File: src/rtl/div_bcd_pkg.sv
// rtl/div_bcd_pkg.sv - shared state encoding and digit codes for the BCD result stage
package div_bcd_pkg;

    typedef enum logic [1:0] {IDLE, SHIFT, HOLD} div_bcd_state_t;

    localparam logic [3:0] BCD_ERR   = 4'hE;
    localparam logic [3:0] BCD_BLANK = 4'hF;

endpackage

File: src/rtl/module_bcd_add3.sv
// rtl/module_bcd_add3.sv - double-dabble digit correction (d >= 5 ? d + 3 : d)
module module_bcd_add3 (
    input  logic [3:0] d,
    output logic [3:0] q
);

    always_comb begin
        q = (d >= 4'd5) ? (d + 4'd3) : d;
    end

endmodule

File: src/rtl/module_div_result_bcd.sv
// rtl/module_div_result_bcd.sv - divider quotient to packed BCD, one bit per cycle
// Optional leading-zero blanking: define DIV_BCD_BLANK_EN.
module module_div_result_bcd
    import div_bcd_pkg::*;
#(
    parameter int WIDTH  = 8,
    parameter int DIGITS = 3
) (
    input  logic                  i_clk,
    input  logic                  i_rst_n,
    input  logic                  i_valid,
    output logic                  o_ready,
    input  logic [WIDTH-1:0]      i_quotient,
    input  logic                  i_error,
    output logic                  o_valid,
    input  logic                  i_ready,
    output logic [4*DIGITS-1:0]   o_bcd,
    output logic                  o_error
);

    localparam int BCD_W = 4 * DIGITS;
    localparam int CNT_W = $clog2(WIDTH + 1);

    if (10**DIGITS <= 2**WIDTH - 1) begin : g_digits_check
        $error("DIGITS too small to hold the largest WIDTH-bit quotient");
    end

    div_bcd_state_t          state;
    div_bcd_state_t          state_n;
    logic [WIDTH-1:0]        bin_q;
    logic [BCD_W-1:0]        bcd_q;
    logic [CNT_W-1:0]        cnt_q;
    logic [BCD_W-1:0]        corr;
    logic [BCD_W+WIDTH-1:0]  shift_w;
    logic [BCD_W-1:0]        final_bcd;
    logic                    accept;
    logic                    last_shift;

    for (genvar g = 0; g < DIGITS; g++) begin : g_add3
        module_bcd_add3 u_add3 (
            .d (bcd_q[4*g +: 4]),
            .q (corr[4*g +: 4])
        );
    end

    // Correct digits first, then shift the combined {bcd,bin} register left by one.
    assign shift_w    = {corr, bin_q} << 1;
    assign accept     = i_valid && o_ready;
    assign last_shift = (state == SHIFT) && (cnt_q == CNT_W'(WIDTH - 1));

`ifdef DIV_BCD_BLANK_EN
    function automatic logic [BCD_W-1:0] blank_leading(input logic [BCD_W-1:0] v);
        logic lead;
        blank_leading = v;
        lead = 1'b1;
        for (int i = DIGITS - 1; i >= 1; i--) begin
            if (lead && (v[4*i +: 4] == 4'd0)) begin
                blank_leading[4*i +: 4] = BCD_BLANK;
            end else begin
                lead = 1'b0;
            end
        end
    endfunction

    assign final_bcd = blank_leading(shift_w[BCD_W+WIDTH-1:WIDTH]);
`else
    assign final_bcd = shift_w[BCD_W+WIDTH-1:WIDTH];
`endif

    always_ff @(posedge i_clk or negedge i_rst_n) begin
        if (!i_rst_n) begin
            state <= IDLE;
        end else begin
            state <= state_n;
        end
    end

    always_comb begin
        state_n = state;
        case (state)
            IDLE: begin
                if (accept) begin
                    state_n = i_error ? HOLD : SHIFT;
                end
            end
            SHIFT: begin
                if (last_shift) begin
                    state_n = HOLD;
                end
            end
            HOLD: begin
                if (i_ready) begin
                    state_n = IDLE;
                end
            end
            default: state_n = IDLE;
        endcase
    end

    always_comb begin
        o_ready = (state == IDLE);
        o_valid = (state == HOLD);
    end

    always_ff @(posedge i_clk or negedge i_rst_n) begin
        if (!i_rst_n) begin
            bin_q   <= '0;
            bcd_q   <= '0;
            cnt_q   <= '0;
            o_bcd   <= '0;
            o_error <= 1'b0;
        end else begin
            case (state)
                IDLE: begin
                    if (accept) begin
                        o_error <= i_error;
                        if (i_error) begin
                            o_bcd <= {DIGITS{BCD_ERR}};
                        end else begin
                            bin_q <= i_quotient;
                            bcd_q <= '0;
                            cnt_q <= '0;
                        end
                    end
                end
                SHIFT: begin
                    bcd_q <= shift_w[BCD_W+WIDTH-1:WIDTH];
                    bin_q <= shift_w[WIDTH-1:0];
                    if (last_shift) begin
                        cnt_q <= '0;
                        o_bcd <= final_bcd;
                    end else begin
                        cnt_q <= cnt_q + 1'b1;
                    end
                end
                default: ;
            endcase
        end
    end

endmodule

File: config.mk
export PLATFORM = asap7
export DESIGN_NAME = module_div_result_bcd
export DESIGN_NICKNAME = d
export VERILOG_FILES = /design/src/rtl/div_bcd_pkg.sv /design/src/rtl/module_bcd_add3.sv /design/src/rtl/module_div_result_bcd.sv
export SDC_FILE = /design/constraint.sdc
export NUM_CORES = 1
export LEC_CHECK = 0
export BUFFER_PORTS_ARGS = -buffer_cell BUFx2_ASAP7_75t_R
export CAP_MARGIN = 20
export CORE_MARGIN = 2
export CORE_UTILIZATION = 30
export CORNER = BC
export CTS_BUF_LIST = BUFx4_ASAP7_75t_R
export CTS_CLUSTER_DIAMETER = 40
export CTS_CLUSTER_SIZE = 16
export DETAILED_ROUTE_END_ITERATION = 16
export HOLD_SLACK_MARGIN = 6.0
export PLACE_DENSITY = 0.45
export SYNTH_ARGS = -nofsm -noshare
export SYNTH_HDL_FRONTEND = slang
export SYNTH_SLANG_ARGS = --single-unit
File: constraint.sdc
# times in ps, capacitances in fF
create_clock -name i_clk -period 370 [get_ports i_clk]
set_clock_uncertainty 10 [all_clocks]
set_input_delay 18.5 -clock i_clk [delete_from_list [all_inputs] [get_ports i_clk]]
set_output_delay 18.5 -clock i_clk [all_outputs]
set_load 1 [all_outputs]
==> results of run 1 <==
## where the power goes
part	switching (mW)	internal [mW]	total, mW
clock	0.0541	0.0351	0.0892
sequential	0.0734	0.239	0.312
combinational	0.209	0.202	0.411
## layout by cell type (no fill, tap or decap)
| cell type | count |
|---|---|
| AO32x1 | 3 |
| AND5x2 | 1 |
| OR4x1 | 2 |
| AND4x1 | 1 |
| INVx3 | 1 |
| AOI22x1 | 9 |
| DFFASRHQNx1 | 39 |
| OA211x2 | 5 |
| OR2x2 | 2 |
| NOR2x1 | 1 |
| NAND3x1 | 3 |
| BUFx2 | 56 |
| XNOR2x2 | 2 |
| AND3x1 | 7 |
| OAI21x1 | 6 |
| NAND2x1 | 8 |
| OR3x1 | 3 |
| INVx1 | 32 |
| AND2x2 | 2 |
| INVx2 | 3 |
| AND2x4 | 1 |
| AO21x1 | 26 |
| OAI22x1 | 10 |
| BUFx3 | 1 |
| OA21x2 | 14 |
| BUFx4 | 5 |
| AND3x4 | 1 |
| AOI21x1 | 1 |
| TIEHIx1 | 39 |
| NOR2x2 | 2 |
| NAND2x2 | 2 |
## what timing repair did
item / CTS / global route
endpoints found under the hold margin: 52 / 0
resized for setup: 0 / 0
hold buffers: 29 / 0
## metrics by stage
step	util	instance area, sq um	std cells
final	0.388	37.5	360
after CTS	0.388	37.5	360
after global placement	0.359	34.7	323
after floorplan	-	31.8	235
after detailed placement	0.359	34.7	323
after global routing	0.388	37.5	360
## worst reg2reg max path, delay by kind of cell (launching register included)
family / cells / stage delay [ps]
simple gates: 2 / 105
buf+inv: 1 / 26
compound gates: 1 / 23
flops: 1 / 58
## layer usage
| layer | track usage | part of all wire | vias to the layer above |
|---|---|---|---|
| M6 | 0 | 0 | 0 |
| M4 | 0.0147 | 0.066 | 14 |
| M5 | 0.0105 | 0.027 | 0 |
| M7 | 0 | 0 | - |
| M2 | 0.0888 | 0.43 | 1187 |
| M3 | 0.0768 | 0.48 | 83 |
| M1 | - | - | 812 |
## area by class of cell
| cell class | instances | area [sq um] |
|---|---|---|
| multi-input cells | 112 | 12.6 |
| clock inverters | 3 | 0.175 |
| inverters | 33 | 1.47 |
| well taps | 72 | 2.10 |
| clock buffers | 5 | 0.510 |
| flip-flops and latches | 39 | 14.8 |
| repair buffers | 57 | 4.17 |
| fillers | 525 | 59.1 |
| tie cells | 39 | 1.71 |
## sequential cells by signal, summed over array words and instances, names as in the netlist
register / count
bcd_q: 12
o_bcd: 12
bin_q: 8
cnt_q: 4
state: 2
o_error: 1
## worst max path at each step
stage                         startpoint                    end  slack [ps]  cells past startpoint
detailed placement  state[0]$_DFFE_PN0P_   o_bcd[2]$_DFFE_PN0P_         134                      4
global route        state[0]$_DFFE_PN0P_   o_bcd[7]$_DFFE_PN0P_         123                      4
global placement    state[0]$_DFFE_PN0P_   o_bcd[2]$_DFFE_PN0P_         135                      4
finish              state[0]$_DFFE_PN0P_   o_bcd[7]$_DFFE_PN0P_         134                      4
floorplan           cnt_q[1]$_DFFE_PN0P_  o_bcd[11]$_DFFE_PN0P_         193                      5
CTS                 state[0]$_DFFE_PN0P_   o_bcd[2]$_DFFE_PN0P_         133                      4
## logic make-up after synthesis
| group | count (synthesis) |
|---|---|
| AO/OA/AOI/OAI | 74 |
| buffers and inverters | 45 |
| flip-flops | 39 |
| AND/OR/NAND/NOR | 36 |
| XOR/XNOR | 2 |
| other | 1 |
==> flow_summary.ini, run 1 <==
[run_status]
status = completed

[logic_synthesis]
synth_area_leaders = DFFASRHQNx1 (49%), AO21x1 (7.6%), OAI22x1 (4.8%)
ys_ff_latch = 39
yosys.area.top_type = DFFASRHQNx1
synth_top_flop_cell = DFFASRHQNx1
synth-xor-area-share = 0.0106
yosysMostFrequentCell = DFFASRHQNx1
syn_area_sq_um = 30.1
yosysSeqAreaShare = 0.491
synth_compound_area_frac = 0.273
synth-simple-area-share = 0.134
syn_avg_cell_area_sq_um = 0.153
synthCells = 197
synth_async_sr_flop_share = 1.00
synth_comb_area_leader = compound AO/OA/AOI/OAI gates
ys_top_cells_by_count = DFFASRHQNx1 (39), INVx1 (32), AO21x1 (26)
yosysWarnings = 1
synth_top_area_share = 0.491
synth_fa_ha_area_frac = 0
synth_cell_types = 31

[setup_path]
cp.required_ps = 387
criticalPathCategory = flop to flop
crit_path_start_kind = flop
slowest_delay_ps = 58
r2r-end = o_bcd[7]$_DFFE_PN0P_
worstPathArrival_ps = 253
cp_slowest_cell = DFFASRHQNx1
crit_path_cell_trace = INVx3 > AND5x2 > NOR2x2 > AOI22x1
end_kind = flop
critPathBufInv = 1
critical_path.top_delay_family = simple AND/OR/NAND/NOR gates
rr_worst_depth = 4
cp_max_fo = 16
reg2reg_from = state[0]$_DFFE_PN0P_
rrSetupSlack_ps = 134

[floorplan]
fp-row-count = 36
dieArea_sq_um = 197
ios = 28
coreArea_sq_um = 96.6
start_util = 0.312
die_w_microns = 14.0
die_y_microns = 14.0

[routing]
wl_m2_microns = 257
drc = 0
wl_per_cell_microns = 1.68
first_iter_violations = 29
wl_microns = 603
antenna_left = 0
via_per_inst = 5.82
dr_wl_m4_microns = 40
first_pass_iters = 3
vias = 2096
wl_m3_microns = 290

[clock_network]
clock_latency_ps = 42
clk_path_buf_depth = 2
clock_sinks = 39
cts_tree = built
clockRootBuffer = BUFx4
cts_buffers = 5
cts_htree_levels = 2
postCtsSetupBuffers = 0
clkTransAtPathRegs_ps = 18

[place]
routabilityCongestion = 0.504
numPortBuffers = 27
dp_hpwl_microns = 404
pre_cts_ws_ps = 134

[job]
maxCapViolCount = 0

[timing]
period_share = 0.637
hold_slack_ps = 8.04
final_hold_viol_count = 0
slew_headroom = 0.505
post-route-min-period_ps = 236
clock.fmax_mhz = 4240
tightest_slew_ps = 158
fin_setup_tns_ps = 0
finalSetupViolations = 0
rsz0062_at_grt = false
slew_viol_final = 0
setup_ws_ps = 134

[power]
finalPower_uw = 812
peakVddDrop_uv = 3780
leakagePower_nw = 17.4
pwr_density_cell_nw_per_um2 = 21700

[global_routing]
grt_max_degree = 23
grt_pass1_vias = 1984
grt_pass1_wl_microns = 1010
grt.overflow.total = 0
track_usage = 0.0392

[worst_hold_path]
hold_path_class = input port to async pin

[final_layout]
drive_above_1_share = 0.340
nets = 300
n_antenna_cell = 0
syn_to_final_growth_pct = 24.4
No activity file was read; power rests on OpenSTA's default activity.
==> inputs of run 2 (changes only) <==
--- a/config.mk
+++ b/config.mk
@@ -5,6 +5,7 @@
 export SDC_FILE = /design/constraint.sdc
 export NUM_CORES = 1
 export LEC_CHECK = 0
+export ABC_AREA = 1
 export BUFFER_PORTS_ARGS = -buffer_cell BUFx2_ASAP7_75t_R
 export CAP_MARGIN = 20
 export CORE_MARGIN = 2
@@ -15,7 +16,7 @@
 export CTS_CLUSTER_SIZE = 16
 export DETAILED_ROUTE_END_ITERATION = 16
 export HOLD_SLACK_MARGIN = 6.0
-export PLACE_DENSITY = 0.45
+export PLACE_DENSITY = 0.46
 export SYNTH_ARGS = -nofsm -noshare
 export SYNTH_HDL_FRONTEND = slang
 export SYNTH_SLANG_ARGS = --single-unit
==> constraint.sdc (replaced) <==
# times in ps, capacitances in fF
create_clock -name i_clk -period 200 [get_ports i_clk]
set_clock_uncertainty 10 [all_clocks]
set_input_delay 10 -clock i_clk [delete_from_list [all_inputs] [get_ports i_clk]]
set_output_delay 10 -clock i_clk [all_outputs]
set_load 1 [all_outputs]
==> flow_summary.ini, run 2 <==
[logic_synthesis]
syn_avg_cell_area_sq_um = 0.142
yosysMostFrequentCell = NOR2x1
ys_top_cells_by_count = NOR2x1 (42), DFFASRHQNx1 (39), AO21x1 (28)
synth_async_sr_flop_share = 1.00
yosysSeqAreaShare = 0.444
syn_area_sq_um = 33.3
synth_cell_types = 25
synthCells = 235
yosysWarnings = 1
synth_top_flop_cell = DFFASRHQNx1
ys_ff_latch = 39
synth_top_area_share = 0.444
yosys.area.top_type = DFFASRHQNx1
synth_area_leaders = DFFASRHQNx1 (44%), NOR2x1 (11%), AO21x1 (7.4%)

[final_layout]
design_area_sq_um = 42.7
fin_util = 0.397
mostFrequentLayoutCells = BUFx2 (64), NOR2x1 (42), DFFASRHQNx1 (39), TIEHIx1 (39), AO21x1 (28)
n_antenna_cell = 0
nets = 360
reg.largest.list = bcd_q (12), o_bcd (12), bin_q (8)
drive_above_1_share = 0.353
syn_to_final_growth_pct = 28.4
final_common_cell = BUFx2

[floorplan]
dieArea_sq_um = 211
coreArea_sq_um = 107
ios = 28
start_util = 0.310
die_w_microns = 14.5
fp-row-count = 38
die_y_microns = 14.5

[clock_network]
post_cts_resized = 0
cts_htree_levels = 2
cts_buffers = 5
cts_tree = built
clockRootBuffer = BUFx4
clock_sinks = 39
clock_latency_ps = 43
clkTransAtPathRegs_ps = 19
clk_path_buf_depth = 2

[routing]
vias = 2235
wl_microns = 608
first_iter_violations = 45
first_pass_iters = 3
drc = 0
antenna_left = 0
via_per_inst = 5.27
wl_per_cell_microns = 1.43

[power]
pwr_density_cell_nw_per_um2 = 32700
leakagePower_nw = 21.8
peakVddDrop_uv = 8260
finalPower_mw = 1.40

[timing]
slew_headroom = 0.588
finalSetupViolations = 0
clock.fmax_mhz = 5250
final_hold_viol_count = 0
hold_slack_ps = 8.28
rsz0062_at_grt = false
slew_viol_final = 0
post-route-min-period_ps = 191
period_share = 0.953
tightest_slew_ps = 132
fin_setup_tns_ps = 0

[setup_path]
end_kind = flop
startpoint = state[1]$_DFFE_PN0P_
cp_max_fo = 7
reg2reg_from = state[1]$_DFFE_PN0P_
rrSetupSlack_ps = 9
criticalPathCategory = flop to flop
endpoint = bin_q[7]$_DFFE_PN0P_
cp.required_ps = 221
r2r-end = bin_q[7]$_DFFE_PN0P_
rr_worst_depth = 7
crit_path_start_kind = flop
worstPathArrival_ps = 211

[place]
numPortBuffers = 27
routabilityCongestion = 0.530
dp_hpwl_microns = 455
dpl-instance-area_sq_um = 39.2

[global_routing]
track_usage = 0.0369
grt_pass1_wl_microns = 1000
grt_pass1_vias = 2071
grt_max_degree = 40
grt.overflow.total = 0

[worst_hold_path]
hold_path_class = input port to flop

[job]
maxCapViolCount = 0

[run_status]
status = completed
run 2: cell types whose count changed in the layout (fill, tap and decap cells not counted), moves of 5 or more:
cell / delta
OAI22x1: -10
BUFx3: +8
AOI21x1: +20
INVx2: +8
OA211x2: -5
NOR2x1: +41
INVx1: -7
BUFx2: +8
AOI22x1: -9
NAND2x1: +8
OA21x2: -7
NOR2x2: +9
run 2: through the flow:
step | setup WS [ps] | instances
after floorplan | 30.1 | 273
after global placement | 10.8 | 378
after detailed placement | 9.77 | 378
after CTS | 6.22 | 423
after global routing | 1.65 | 424
final | 9.46 | 424
run 2: final cells by class:
cell class	instances	area (sq um)
Fill cell	574	64.8
Multi-Input combinational cell	151	15.8
Sequential cell	39	14.8
Timing Repair Buffer	74	5.60
Tap cell	76	2.22
Inverter	37	1.85
Tie cell	39	1.71
Clock buffer	5	0.510
Clock inverter	3	0.233
run 2: layer usage:
metal  vias to the layer above  track usage  wire [microns]
M2                        1241       0.0852             275
M5                           0       0.0101              14
M6                           0            0               0
M1                         918            -               -
M7                           -            0               0
M3                          60       0.0681             281
M4                          16       0.0171              37
run 2: worst min-delay path by stage:
stage	depth (start not counted)	slack, ps	from	end
global placement	2	14	i_quotient[0]	bin_q[0]$_DFFE_PN0P_
detailed placement	2	14	i_quotient[0]	bin_q[0]$_DFFE_PN0P_
global route	5	9	i_valid	o_error$_DFFE_PN0P_
floorplan	0	-17	i_rst_n	bcd_q[0]$_DFFE_PN0P_
CTS	5	8	i_valid	o_error$_DFFE_PN0P_
finish	5	8	i_valid	o_error$_DFFE_PN0P_
run 2: power breakdown:
part           total, mW  leakage [nW]  internal (mW)  switching [mW]
clock              0.180         0.544         0.0686           0.111
sequential         0.465          4.38          0.378          0.0868
combinational      0.752          16.8          0.325           0.428
total               1.40          21.8          0.772           0.626
run 2: cells by family after synthesis:
kind of cell | after synthesis | synth area share
AOI/OAI and AO/OA | 67 | 0.208
xor gates and xnor gates | 6 | 0.0289
buffers and inverters | 44 | 0.0789
DFF | 39 | 0.444
other | 1 | 0.00131
and+or+nand+nor | 78 | 0.238
run 2: what timing repair did:
| action | CTS | global route |
|---|---|---|
| setup buffers | 0 | 1 |
| setup endpoints to repair | 0 | 2 |
| endpoints found under the hold margin | 50 | 0 |
| hold buffers | 37 | 0 |
run 2: worst max-delay path, cell delays in order, from the launching register on:
cell	delay (ps)
DFFASRHQNx1	63
INVx3	15
NOR2x2	20
BUFx3	23
NOR2x1	8
BUFx2	14
AOI21x1	8
AO21x1	13
==> inputs of run 3 (changes only) <==
--- a/config.mk
+++ b/config.mk
@@ -5,7 +5,6 @@
 export SDC_FILE = /design/constraint.sdc
 export NUM_CORES = 1
 export LEC_CHECK = 0
-export ABC_AREA = 1
 export BUFFER_PORTS_ARGS = -buffer_cell BUFx2_ASAP7_75t_R
 export CAP_MARGIN = 20
 export CORE_MARGIN = 2
==> flow_summary.ini, run 3 (synthesis results as in run 1) <==
[final_layout]
regArea_sq_um = 14.8
drive_above_1_share = 0.369
n_antenna_cell = 0
syn_to_final_growth_pct = 28.3
reg.largest.list = bcd_q (12), o_bcd (12), bin_q (8)
multiInputGateArea_sq_um = 12.6
fin_util = 0.400
nets = 313
final_common_cell = BUFx2
fillers = 518
mostFrequentLayoutCells = BUFx2 (59), DFFASRHQNx1 (39), TIEHIx1 (39)

[run_status]
status = completed

[timing]
slew_headroom = 0.602
hold_slack_ps = 4.52
post-route-min-period_ps = 192
setup_ws_ps = 7.50
rsz0062_at_grt = false
period_share = 0.962
tightest_slew_ps = 127
final_hold_viol_count = 0
fin_setup_tns_ps = 0
slew_viol_final = 0
finalSetupViolations = 0
clock.fmax_mhz = 5190

[clock_network]
clockRootBuffer = BUFx4
clk_path_buf_depth = 2
postCtsSetupBuffers = 0
clock_sinks = 39
clkTransAtPathRegs_ps = 19
cts_tree = built
cts_buffers = 5
cts_htree_levels = 2
clock_latency_ps = 42

[floorplan]
start_util = 0.312
ios = 28
die_w_microns = 14.0
die_y_microns = 14.0
dieArea_sq_um = 197
coreArea_sq_um = 96.6
fp-row-count = 36

[job]
maxCapViolCount = 0

[setup_path]
reg2reg_from = state[0]$_DFFE_PN0P_
slowest_delay_ps = 50
worstPathArrival_ps = 210
crit_path_cell_trace = INVx3 > AND5x2 > NOR2x2 > AOI22x1
rrSetupSlack_ps = 8
criticalPathCategory = flop to flop
cp_slowest_cell = DFFASRHQNx1
end_kind = flop
rr_worst_depth = 4
cp.required_ps = 217
cp_max_fo = 13
crit_path_start_kind = flop
r2r-end = o_bcd[1]$_DFFE_PN0P_

[routing]
first_pass_iters = 2
vias = 2126
wl_microns = 615
antenna_left = 0
via_per_inst = 5.70
wl_per_cell_microns = 1.65
drc = 0
first_iter_violations = 79

[global_routing]
track_usage = 0.0395
grt_pass1_wl_microns = 1010
grt_max_degree = 40
grt_pass1_vias = 1982
grt.overflow.total = 0

[place]
numPortBuffers = 27
pre_cts_ws_ps = 10.5
dp_hpwl_microns = 442
routabilityCongestion = 0.524

[worst_hold_path]
hold_path_class = input port to async pin

[power]
leakagePower_nw = 18.5
pwr_density_cell_nw_per_um2 = 40600
peakVddDrop_uv = 7740
## run 3: worst max path at each step
stage,start,to,slack [ps],cells past startpoint
2_1_floorplan,cnt_q[1]$_DFFE_PN0P_,o_bcd[11]$_DFFE_PN0P_,23,5
3_5_place_dp,state[0]$_DFFE_PN0P_,o_bcd[9]$_DFFE_PN0P_,11,4
6_report,state[0]$_DFFE_PN0P_,o_bcd[1]$_DFFE_PN0P_,8,4
4_1_cts,state[0]$_DFFE_PN0P_,o_bcd[1]$_DFFE_PN0P_,7,4
5_1_grt,state[0]$_DFFE_PN0P_,o_bcd[1]$_DFFE_PN0P_,1,4
3_3_place_gp,state[0]$_DFFE_PN0P_,o_bcd[10]$_DFFE_PN0P_,13,4
## run 3: worst max-delay path: cells and delay by family (launching register included)
family	cells	cell delay (ps)
AO/OA/AOI/OAI	1	18
buffers and inverters	1	16
flip-flops	1	50
AND/OR/NAND/NOR	2	80
## run 3: stage by stage
stage	instance area (sq um)	total power, mW	instances
6_report	38.7	1.57	373
3_5_place_dp	35.6	1.39	333
4_1_cts	38.7	1.58	373
5_1_grt	38.7	1.64	373
2_1_floorplan	31.8	1.24	235
3_3_place_gp	35.6	1.39	333
## run 3: layout make-up
class | instances | share of cell area
clock buffers | 5 | 0.0132
clock inverters | 3 | 0.00490
inverters | 33 | 0.0381
multi-input cells | 112 | 0.325
flip-flops and latches | 39 | 0.382
well taps | 72 | 0.0543
tie cells | 39 | 0.0441
repair buffers | 70 | 0.138
## run 3: timing repair
item,in CTS,in global routing
endpoints found under the hold margin,54,0
resized for setup,0,0
hold buffers,32,0
## run 3: report_power, final
part	total [mW]	switching (mW)	internal (mW)
Combinational	0.838	0.418	0.420
Clock	0.169	0.103	0.0660
Sequential	0.561	0.119	0.441
## run 3: routing by layer
metal,vias up,GRT usage,wire length [microns]
M7,-,0,0
M6,0,0,0
M5,0,0.00865,10
M4,16,0.0157,37
M3,60,0.0779,295
M2,1212,0.0903,273
M1,838,-,-
